<file path="src/rtl/sram_word_controller.sv">
// Two-phase 32-bit over 16-bit SRAM access sequencer.
// Holds ready low while the half-word phases run.
module sram_word_controller #(
  parameter int WAIT_CYCLES = 1,
  parameter int ADDR_BASE   = 1024,
  parameter int SRAM_AW     = 18
) (
  input  logic               clk,
  input  logic               rst,
  input  logic               wr_en,
  input  logic               rd_en,
  input  logic [31:0]        address,
  input  logic [31:0]        write_data,
  output logic [31:0]        read_data,
  output logic               ready,
  output logic [SRAM_AW-1:0] sram_addr,
  output logic [15:0]        sram_dq_out,
  input  logic [15:0]        sram_dq_in,
  output logic               sram_dq_oe,
  output logic               sram_ce_n,
  output logic               sram_we_n,
  output logic               sram_oe_n,
  output logic               sram_ub_n,
  output logic               sram_lb_n
);

  localparam int PW =
    (WAIT_CYCLES > 0) ? $clog2(WAIT_CYCLES + 1) : 1;
  localparam logic [PW-1:0] PHASE_LAST = PW'(WAIT_CYCLES);

  typedef enum logic [1:0] {
    S_IDLE,
    S_LO,
    S_HI,
    S_DONE
  } state_t;

  state_t             r_state;
  state_t             w_next;
  logic [PW-1:0]      r_phase;
  logic               r_is_wr;
  logic [SRAM_AW-2:0] r_word;
  logic [31:0]        r_wdata;
  logic [31:0]        r_rdata;
  logic               w_req;
  logic               w_last;
  logic               w_active;
  logic [SRAM_AW-2:0] w_word;

  // A request seen while reset is asserted never starts an access.
  assign w_req    = (wr_en | rd_en) & rst;
  assign w_last   = (r_phase == PHASE_LAST);
  assign w_active = (r_state == S_LO) || (r_state == S_HI);
  assign w_word   =
    (SRAM_AW-1)'((address - 32'(ADDR_BASE)) >> 2);

  always_ff @(posedge clk) begin
    if (!rst) begin
      r_state <= S_IDLE;
    end else begin
      r_state <= w_next;
    end
  end

  always_comb begin
    w_next = r_state;
    unique case (r_state)
      S_IDLE: if (w_req) w_next = S_LO;
      S_LO:   if (w_last) w_next = S_HI;
      S_HI:   if (w_last) w_next = S_DONE;
      S_DONE: w_next = S_IDLE;
      default: w_next = S_IDLE;
    endcase
  end

  // Phase counter restarts at zero on entry to LO and to HI.
  always_ff @(posedge clk) begin
    if (!rst) begin
      r_phase <= '0;
    end else if (!w_active || w_last) begin
      r_phase <= '0;
    end else begin
      r_phase <= r_phase + PW'(1);
    end
  end

  always_ff @(posedge clk) begin
    if (!rst) begin
      r_is_wr <= 1'b0;
      r_word  <= '0;
      r_wdata <= '0;
    end else if (r_state == S_IDLE && w_req) begin
      r_is_wr <= wr_en;
      r_word  <= w_word;
      r_wdata <= write_data;
    end
  end

  always_ff @(posedge clk) begin
    if (!rst) begin
      r_rdata <= '0;
    end else if (w_active && !r_is_wr && w_last) begin
      if (r_state == S_LO) begin
        r_rdata[15:0] <= sram_dq_in;
      end else begin
        r_rdata[31:16] <= sram_dq_in;
      end
    end
  end

  always_comb begin
    ready       = 1'b1;
    sram_addr   = '0;
    sram_dq_out = '0;
    sram_dq_oe  = 1'b0;
    sram_ce_n   = 1'b1;
    sram_we_n   = 1'b1;
    sram_oe_n   = 1'b1;
    sram_ub_n   = 1'b1;
    sram_lb_n   = 1'b1;
    unique case (r_state)
      S_IDLE: begin
        ready = ~w_req;
      end
      S_LO, S_HI: begin
        ready     = 1'b0;
        sram_addr = {r_word, r_state == S_HI};
        sram_ce_n = 1'b0;
        sram_ub_n = 1'b0;
        sram_lb_n = 1'b0;
        if (r_is_wr) begin
          sram_we_n   = 1'b0;
          sram_dq_oe  = 1'b1;
          sram_dq_out = (r_state == S_HI) ?
                        r_wdata[31:16] : r_wdata[15:0];
        end else begin
          sram_oe_n = 1'b0;
        end
      end
      S_DONE: begin
        ready = 1'b1;
      end
      default: begin
        ready = 1'b1;
      end
    endcase
  end

  assign read_data = r_rdata;

endmodule

</file>
<file path="config.mk">
export PLATFORM = ihp-sg13g2
export DESIGN_NAME = sram_word_controller
export DESIGN_NICKNAME = d
export VERILOG_FILES = /design/src/rtl/sram_word_controller.sv
export SDC_FILE = /design/constraint.sdc
export NUM_CORES = 1
export LEC_CHECK = 0
export CAP_MARGIN = 40
export CORE_ASPECT_RATIO = 0.6
export CORE_UTILIZATION = 40
export CTS_BUF_LIST = sg13g2_buf_16
export CTS_CLUSTER_DIAMETER = 200
export CTS_CLUSTER_SIZE = 8
export DETAILED_ROUTE_END_ITERATION = 10
export DONT_BUFFER_PORTS = 1
export PLACE_DENSITY_LB_ADDON = 0.05
export SETUP_SLACK_MARGIN = 0.1
export SLEW_MARGIN = 20
export SYNTH_ARGS = -nofsm -noshare
export SYNTH_HDL_FRONTEND = slang
export SYNTH_SLANG_ARGS = --single-unit
</file>
<file path="constraint.sdc">
create_clock -name clk -period 1.4 [get_ports clk]
set_input_delay 0.28 -clock clk [delete_from_list [all_inputs] [get_ports clk]]
set_output_delay 0.28 -clock clk [all_outputs]
set_load 0.05 [all_outputs]
</file>
After elaboration in Yosys (flattened, before gate mapping):

Index checks and enable logic that the tools add are counted.

* $add $sub $neg: 2
* multiply operators: 0
* divide/modulo/power cells: 0
* $lt $le $gt $ge: 0
* equal/unequal tests: 6
* shift-type cells: 0
* mux-type cells: 15
* bitwise gates (word level): 5
* reduce and logical (&&, ||, !) cells: 13

Operators with widths (count)
* two-way mux 16 bit: 3
* subtractor 19 x 11 -> 19 bit (second input constant): 1
* two-way mux 18 bit: 1
* case mux 2 bit (4 select lines): 1
* two-way mux 1 bit: 6
* two-way mux 2 bit: 3
* inequality test 2 bit (second input constant): 3
* equality test 2 bit (second input constant): 2
* AND reduction 2 bit: 2
* OR reduction 2 bit: 2
* logical AND 1 bit: 3
* inverter 1 bit: 3
* case mux 1 bit (3 select lines): 1
* AND reduction 3 bit: 1
* equality test 2 x 1 -> 1 bit (second input constant): 1
* zero test 1 bit: 2
* zero test 2 bit: 1
* logical OR 1 bit: 2
* adder 1 bit (second input constant): 1
* bitwise AND 1 bit: 1
* bitwise OR 1 bit: 1

* bits in registers: 85
* latch bits: 0
* memory bits (writable): 0
* memory bits (read-only): 0
* input port bits: 84
* output and inout bits: 73
* logic and storage cells: 48
* memories kept: 0

Depth between registers and ports, before layout:

Gate-level depths: netlist of the first run.

* depth after elaboration: 5
* mapped depth: 8
* gate-level depth less buffers: 5

Worst setup path after synthesis of the first run:

Ideal clock, no wire load.

* kind: reg2out
* start: register r_state[1]
* end: output sram_dq_out[10]
* data arrival time: 1216 ps
* required time: 1120 ps
* path slack: -96 ps
* cell stages (with the launch flop): 5
* buffers on the path: 1
* path through: dfrbpq_1 -> xor2_1 -> nand2_1 -> buf_1 -> a21oi_1

* word-level cells in the longest chain between the ends: 4
* elaborated cells between the ends (all ways): 6
* classes of those cells: eq/ne: 2; mux: 3; reduce/logical: 1

RTL lines
* start, declared: line 38 `state_t r_state;`
* start signal, assigned: line 61 `r_state <= w_next;`
* equality test 2 bit: line 121, 134
* two-way mux 16 bit: line 134 `sram_dq_out = (r_state == S_HI) ?`
* two-way mux 16 bit: line 131 `if (r_is_wr) begin`
* two-way mux 16 bit (*): line 121 `unique case (r_state)`
* end, declared: line 17 `output logic [15:0] sram_dq_out,`

Mark *: on every way between the ends. The rest lies on a longest branch, timed or not.

Worst setup path after layout of the first run:

Same ends and word-level chain as after synthesis.

==> reports/qor.txt, run 1 <==
Status: finished, violations left
Violated checks: fanout limit
Vias in the first global route: 3,471
Startpoint types: flop
Pins over their fanout limit: 1
CP Class: reg -> out
Final Hold Viols: 0
FF-to-FF End: read_data[26]$_SDFFE_PN0P_
Hold WC Path Type: in -> reg
Post-synth cell types: 26
CTS buffer count: 17
CTS clock-pin slew for the worst setup and hold paths: 0.02 ns
Flip-flop and latch area: 4170 um2
Number of vias per cell: 5.12
Final slew viol count: 0
Critical path peak fanout: 8
Placed Cells incl. Taps: 576
Dpl hpwl: 12,600 um
Die area: 29,400 um2
Top cells by instance count after synthesis: dfrbpq_1, nand2_1, o21ai_1
Worst skew pair latency: 0.21 ns
Largest net degree at the start of global routing: 69
Min Tclk post-route: 1.29 ns
Wirelength per Cell: 25.9 um
Combined area of the multi-input logic cells: 2810 um2
Share of cells above drive strength 1: 19.1%
Clock root buffer: buf_16
Setup WS pre-CTS: 0.0983 ns
Synthesis-to-layout area growth: 37.2%
Sequential area share after synthesis: 56.6%
Router iterations before antenna repair: 5
Setup tns final: 0 ns
Reg2Reg Depth: 8
Post-layout nets: 689
Sink Count: 85
Skew final: 0.00496 ns
Number of remaining DRC errors: 0
DRT Wirelength: 15,900 um
End of the critical path: sram_dq_out[10]
Slew headroom: 89.4%
Top cell type's share of synthesized area: 56.6%
GRT Total Usage: 7.50%
Post-synth top area cell: dfrbpq_1
Unrepaired setup endpoints after global routing: true
Clock buffer depth: 2
Synth Warn #: 1
Final-report setup violation count: 0
Routed Antenna Nets: 0
Leak Pwr: 0.557 uW
Crit path arrival time: 1.01 ns
Die X-Extent: 210 um
Post-Syn Area per Cell: 16.5 um2
TAP cells: 0
Fill count: 977
First-pass GRT wire length: 24,600 um
Vias: 3,144
Hold-fix buffers, CTS: 0
Die span in y: 140 um
Buffers on Ports: 0
Largest vdd supply drop: 10.6 mV
H-tree levels: 4
Reg2reg start: r_state[1]$_SDFFE_PN0P_
Slew @ Worst Pin: 0.265 ns
Crit. End Element: output port
Cell Pwr Density: 666 nW/um2
Core Area: 17,800 um2
Number of max-cap violations: 0
CTS tree: done
FF-to-FF setup slack: 0.18 ns
Diode count: 0
Mapped Area: 7360 um2
Grt total ovfl: 0
GPL Wtd Cong: 0.534
FF+latch count, synth: 85
Fmax: 0.773 GHz
I/O pins: 157
Hold Slack: 0.157 ns
Final cell count without fillers: 614
Top_reg_cell synth: dfrbpq_1
Fin crit share: 92.4%
Initial Util: 41.3%
Mapped Cells: 447
Final worst setup slack: 0.107 ns
CP startpoint: r_state[1]$_SDFFE_PN0P_
Pwr Total: 6720 uW
Initial antenna violation count: 0
Req. time, crit path: 1.12 ns
Cell with the most instances after synthesis: dfrbpq_1
Rows: 27
Area contributors post-synth: dfrbpq_1, o21ai_1, nand3_1, nand2_1, and2_1
Initial DRC count: 125
## report_power, final
group / internal, uW / switching, uW
combinational: 242 / 333
clock: 1770 / 784
sequential: 3500 / 89.8
total: 5520 / 1210
## logic make-up after synthesis
| kind of cell | share of synthesized area [%] |
|---|---|
| compound gates | 10.7 |
| flops | 56.6 |
| mux | 3.94 |
| simple gates | 20.3 |
| other cells | 0.0986 |
| xor+xnor | 1.18 |
| buf+inv | 7.15 |
## placed cells by master (no fill, tap or decap), drive strengths merged
| cell type | count |
|---|---|
| inv | 55 |
| dfrbpq | 85 |
| a22oi | 2 |
| mux2 | 16 |
| and2 | 35 |
| nor3 | 6 |
| xor2 | 2 |
| nand3 | 47 |
| nand3b | 1 |
| nor4 | 1 |
| xnor2 | 4 |
| or2 | 3 |
| nor2b | 2 |
| o21ai | 50 |
| nor2 | 6 |
| buf | 105 |
| nand2b | 19 |
| or4 | 1 |
| nand2 | 55 |
| a21o | 1 |
| a21oi | 33 |
| tiehi | 85 |
## metrics by stage
step	utilization [%]	area, um2
floorplan	-	8020
detailed placement	49.4	8800
CTS	55.8	9950
finish	56.6	10100
global route	56.6	10100
global placement	49.4	8800
## state kept, by name (all words and copies together), names as in the netlist
register / count
read_data: 32
r_phase: 1
r_is_wr: 1
r_wdata: 32
r_word: 17
r_state: 2
## timing repair
item	CTS	global route
pin swaps	8	1
endpoints found under the setup margin	38	66
setup buffers	6	4
gates resized for setup	52	23
## how the worst min path moves through the flow
stage / from / slack, ns / cells after the start / to
6_report: rst / 0.16 / 1 / read_data[20]$_SDFFE_PN0P_
5_1_grt: sram_dq_in[15] / 0.16 / 2 / read_data[15]$_SDFFE_PN0P_
4_1_cts: sram_dq_in[7] / 0.15 / 2 / read_data[7]$_SDFFE_PN0P_
3_5_place_dp: r_word[16]$_SDFFE_PN0P_ / 0.28 / 2 / r_word[16]$_SDFFE_PN0P_
3_3_place_gp: r_word[16]$_SDFFE_PN0P_ / 0.28 / 2 / r_word[16]$_SDFFE_PN0P_
2_1_floorplan: r_phase$_SDFF_PP0_ / 0.26 / 1 / r_phase$_SDFF_PP0_
## layer usage
layer	GRT usage (%)	vias up	share of wire, %	wire (um)
Metal1	-	1761	-	-
Metal2	17.2	1372	51	8080
Metal3	13.2	11	49	7770
Metal4	0	0	0.23	36
Metal5	0	-	0	0
## critical path, cell delays in order (launching register included)
cell and delay, ns:
dfrbpq_2 0.20, xor2_1 0.15, nand2_2 0.10, buf_8 0.10
buf_16 0.08, a21oi_2 0.07, buf_8 0.10
## layout make-up
type                            count  area share (%)
Timing Repair Buffer               88            14.1
Clock buffer                       17            7.64
Sequential cell                    85            41.3
Tie cell                           85            6.11
Inverter                           44            2.44
Multi-Input combinational cell    284            27.8
Clock inverter                     11           0.593
Power figures use the tool's default switching activity.
==> run 2, diff against run 1 <==
--- a/config.mk
+++ b/config.mk
@@ -6,7 +6,7 @@
 export NUM_CORES = 1
 export LEC_CHECK = 0
 export CAP_MARGIN = 40
-export CORE_ASPECT_RATIO = 0.6
+export CORE_ASPECT_RATIO = 1.1
 export CORE_UTILIZATION = 40
 export CTS_BUF_LIST = sg13g2_buf_16
 export CTS_CLUSTER_DIAMETER = 200
==> constraint.sdc (replaced) <==
create_clock -name clk -period 1.1 [get_ports clk]
set_input_delay 0.22 -clock clk [delete_from_list [all_inputs] [get_ports clk]]
set_output_delay 0.22 -clock clk [all_outputs]
set_load 0.05 [all_outputs]
==> reports/qor.txt, run 2 (same netlist as run 1, synthesis figures left out) <==
Status: finished, violations left
Violated checks: fanout limit, setup timing
Grt Metal4 use: 0%
Vias: 3,189
Final-report setup violation count: 58
Largest vdd supply drop: 5.06 mV
Hold WC Path Type: in -> reg
DRT Wirelength: 15,700 um
Commonest non-fill, non-tap cell in the layout: tiehi
Pwr Total: 8660 uW
Gate power share: 9.7%
Slew @ Worst Pin: 0.263 ns
Unrepaired setup endpoints after global routing: true
Post-layout nets: 704
Die area: 29,100 um2
Sw Pwr: 1560 uW
CTS tree: done
Die X-Extent: 164 um
Die span in y: 177 um
Commonest cells after routing, fill and taps aside: tiehi, dfrbpq_1, inv_1, buf_8, o21ai_1
Hold-fix buffers, CTS: 0
Router iterations before antenna repair: 4
Sw Ratio: 18.0%
Metal3 Track Usage GR: 11.4%
Internal Pwr Total: 7110 uW
Critical path peak fanout: 6
Fin crit share: 115%
Fmax: 0.789 GHz
GPL Wtd Cong: 0.555
Grt total ovfl: 0
Clock root buffer: buf_16
Vias in the first global route: 3,338
Wirelength per Cell: 24.9 um
Crit path arrival time: 1.05 ns
Rows: 37
Final Hold Viols: 0
Cell Pwr Density: 806 nW/um2
Final slew viol count: 0
Final cell count without fillers: 629
Diode count: 0
Startpoint types: flop
Placed Cells incl. Taps: 575
Post-Layout Inst Area: 10,700 um2
Initial Util: 40.9%
Clock buffer depth: 2
Skew final: 0.00265 ns
CP Class: reg -> out
Core Area: 18,000 um2
Sink Count: 85
Number of max-cap violations: 0
Initial antenna violation count: 0
Req. time, crit path: 0.88 ns
Combined area of the multi-input logic cells: 2930 um2
Synthesis-to-layout area growth: 46.1%
Min Tclk post-route: 1.27 ns
CTS clock-pin slew for the worst setup and hold paths: 0.02 ns
Grt peak-use layer: Metal2
H-tree levels: 4
Pins over their fanout limit: 1
Fill count: 953
GR Util Metal2: 18.0%
Number of remaining DRC errors: 0
Leak Pwr: 0.543 uW
Largest net degree at the start of global routing: 69
Dpl hpwl: 11,600 um
Clock power frac: 37.6%
Worst skew pair latency: 0.21 ns
First-pass GRT wire length: 23,000 um
GRT Total Usage: 7.21%
Flop pwr share: 52.7%
Number of vias per cell: 5.07
Share of cells above drive strength 1: 26.4%
TAP cells: 0
Setup WS pre-CTS: -0.0130 ns
I/O pins: 157
Routed Antenna Nets: 0
Slew headroom: 89.5%
Crit. End Element: output port
Placed Instance Area: 8940 um2
Final worst setup slack: -0.168 ns
Buffers on Ports: 0
CTS buffer count: 17
Flip-flop and latch area: 4170 um2
Initial DRC count: 110
## run 2: critical path, stage by stage (launching register included)
cell and delay [ns]:
dfrbpq_2 0.19, nand2b_2 0.15, inv_4 0.09, buf_8 0.10, nand2_1 0.07, a21oi_2 0.12, buf_8 0.12
## run 2: final timing paths
path | start | to | slack, ns | depth (start not counted)
setup reg to reg | r_state[0]$_SDFFE_PN0P_ | read_data[26]$_SDFFE_PN0P_ | -0.13 | 9
hold reg to reg | r_word[6]$_SDFFE_PN0P_ | r_word[6]$_SDFFE_PN0P_ | 0.29 | 2
setup / recovery | r_state[0]$_SDFFE_PN0P_ | sram_dq_out[7] | -0.17 | 6
hold / removal | rst | r_state[1]$_SDFFE_PN0P_ | 0.10 | 1
## run 2: power groups by stage
stage	clock [uW]	sequential, uW	combinational, uW
after global routing	3440	4580	908
after floorplan	0	4570	479
after CTS	3330	4570	768
final	3260	4570	840
after global placement	0	4590	652
after detailed placement	0	4600	657
## run 2: per-stage QoR
step	hold slack, ns	TNS [ns]	util [%]
floorplan	0.263	0	-
global placement	0.274	-0.00591	49.7
detailed placement	0.280	-0.128	49.7
CTS	0.0917	-7.25	57.2
global route	0.0809	-11.41	59.7
finish	0.101	-6.22	59.7
## run 2: area by class of cell
type / instances / share of cell area [%]
inverters: 44 / 2.45
repair buffers: 103 / 18.1
clock inverters: 11 / 0.557
multi-input cells: 284 / 27.2
tie cells: 85 / 5.74
flip-flops and latches: 85 / 38.8
clock buffers: 17 / 7.17
## run 2: layer usage
metal / part of all wire [%] / wire [um]
Metal5: 0 / 0
Metal4: 0.96 / 150
Metal3: 43 / 6750
Metal2: 56 / 8790
## run 2: what timing repair did
item,4_1_cts,5_1_grt
gates resized for setup,67,54
endpoints found under the setup margin,82,123
setup buffers,20,6
pin swaps,31,23
==> run 3, diff against run 2 <==
--- a/config.mk
+++ b/config.mk
@@ -7,13 +7,14 @@
 export LEC_CHECK = 0
 export CAP_MARGIN = 40
 export CORE_ASPECT_RATIO = 1.1
-export CORE_UTILIZATION = 40
+export CORE_UTILIZATION = 30
 export CTS_BUF_LIST = sg13g2_buf_16
 export CTS_CLUSTER_DIAMETER = 200
 export CTS_CLUSTER_SIZE = 8
 export DETAILED_ROUTE_END_ITERATION = 10
 export DONT_BUFFER_PORTS = 1
 export PLACE_DENSITY_LB_ADDON = 0.05
+export RECOVER_POWER = 100
 export SETUP_SLACK_MARGIN = 0.1
 export SLEW_MARGIN = 20
 export SYNTH_ARGS = -nofsm -noshare
==> constraint.sdc (replaced) <==
create_clock -name clk -period 1.58 [get_ports clk]
set_input_delay 0.316 -clock clk [delete_from_list [all_inputs] [get_ports clk]]
set_output_delay 0.316 -clock clk [all_outputs]
set_load 0.05 [all_outputs]
==> reports/qor.txt, run 3 (same netlist as run 1, synthesis figures left out) <==
Largest vdd supply drop: 19.6 mV
CP peak stage delay: 0.20 ns
Sw Pwr: 1060 uW
Buffers on Ports: 0
Gate power share: 6.7%
Setup tns final: 0 ns
CP max stage cell: dfrbpq_2
Die X-Extent: 184 um
Largest net degree at the start of global routing: 69
Final Util: 38.6%
Die span in y: 199 um
Initial antenna violation count: 0
Pins over their fanout limit: 1
Post-layout nets: 665
Min Tclk post-route: 1.43 ns
Skew final: 0.0132 ns
Initial DRC count: 63
Unrepaired setup endpoints after global routing: false
Grt total ovfl: 0
Crit. End Element: output port
Grt Metal4 use: 0.0735%
Vias in the first global route: 3,295
Worst skew pair latency: 0.23 ns
Fin crit share: 90.7%
CP cell instances: nand2b_1, buf_8, buf_1, nand2_1, a21oi_1, buf_2
Dpl hpwl: 12,200 um
Routed Antenna Nets: 0
Clock power frac: 39.1%
Slew @ Worst Pin: 0.341 ns
Synthesis-to-layout area growth: 26.8%
CTS buffer count: 17
Final cell count without fillers: 590
Final Hold Viols: 0
Sink Count: 85
Req. time, crit path: 1.26 ns
CTS tree: done
GR Util Metal2: 13.9%
Status: finished, violations left
Final-report setup violation count: 0
Final slew viol count: 0
Crit path arrival time: 1.12 ns
Hold WC Path Type: in -> reg
Core Area: 24,200 um2
CP delay by family, top: buffers and inverters
Grt peak-use layer: Metal2
GRT Total Usage: 5.78%
CP Class: reg -> out
Initial Util: 30.4%
Internal Pwr Total: 4790 uW
Commonest cells after routing, fill and taps aside: tiehi, dfrbpq_1, inv_1, nand2_1, o21ai_1
Number of vias per cell: 5.19
First-pass GRT wire length: 23,000 um
Placed Cells incl. Taps: 559
TAP cells: 0
Number of remaining DRC errors: 0
Sw Ratio: 18.1%
Rows: 43
Clock buffer depth: 2
Startpoint types: flop
Leak Pwr: 0.976 uW
Fmax: 0.698 GHz
Router iterations before antenna repair: 4
Diode count: 0
Flop pwr share: 54.2%
Metal3 Track Usage GR: 9.60%
Number of max-cap violations: 0
I/O pins: 157
WP buf/inv: 3
Wirelength per Cell: 26.7 um
Commonest non-fill, non-tap cell in the layout: tiehi
Violated checks: fanout limit
Die area: 36,700 um2
DRT Wirelength: 15,800 um
Slew headroom: 86.4%
Critical path peak fanout: 8
GPL Wtd Cong: 0.519
Hold Slack: 0.199 ns
CTS clock-pin slew for the worst setup and hold paths: 0.02 ns
Vias: 3,062
Clock root buffer: buf_16
Cell Pwr Density: 628 nW/um2
H-tree levels: 4
Share of cells above drive strength 1: 11.5%
run 3: timing repair:
action,in CTS,in global routing
setup buffers,0,3
gates resized for setup,25,15
pin swaps,2,2
endpoints found under the setup margin,33,32
hold buffers,0,0
run 3: through the flow:
| stage | area (um2) | setup WS [ns] | total power (uW) |
|---|---|---|---|
| 2_1_floorplan | 7970 | 0.0485 | 3490 |
| 3_3_place_gp | 8430 | 0.179 | 3580 |
| 5_1_grt | 9330 | 0.0526 | 6060 |
| 3_5_place_dp | 8430 | 0.172 | 3580 |
| 6_report | 9330 | 0.148 | 5860 |
| 4_1_cts | 9330 | 0.0671 | 5920 |
run 3: cell type report:
type | count | area [um2]
fill | 1538 | 14900
clock buffer | 17 | 771
inverter | 44 | 245
timing repair buffer | 64 | 733
multi-input combinational | 284 | 2740
sequential | 85 | 4170
tie | 85 | 617
clock inverter | 11 | 59.9
run 3: worst paths after layout:
| path | start | endpoint | slack (ns) | cells past startpoint |
|---|---|---|---|---|
| max | r_state[0]$_SDFFE_PN0P_ | sram_dq_out[7] | 0.15 | 6 |
| min | address[2] | r_word[0]$_SDFFE_PN0P_ | 0.20 | 2 |
| max reg2reg | r_state[1]$_SDFFE_PN0P_ | r_wdata[14]$_SDFFE_PN0P_ | 0.21 | 8 |
| min reg2reg | r_word[9]$_SDFFE_PN0P_ | r_word[9]$_SDFFE_PN0P_ | 0.28 | 2 |
run 3: layer usage:
layer / wire, um / vias up
Metal2: 8480 / 1331
Metal4: 78 / 0
Metal1: - / 1719
Metal3: 7210 / 12
Metal5: 0 / -
run 3: power by group through the flow:
| stage | clock network, uW | registers (uW) | logic [uW] |
|---|---|---|---|
| after floorplan | 0 | 3180 | 312 |
| after global placement | 0 | 3200 | 380 |
| after detailed placement | 0 | 3200 | 383 |
| after CTS | 2350 | 3180 | 393 |
| after global routing | 2440 | 3190 | 439 |
| final | 2290 | 3180 | 390 |
run 3: worst register-to-register path, stage delays in order, from the launching register on:
cell	delay (ns)
dfrbpq_1	0.21
buf_1	0.09
buf_1	0.08
or2_1	0.11
or2_1	0.16
buf_1	0.20
buf_1	0.21
nand3_1	0.13
o21ai_1	0.05
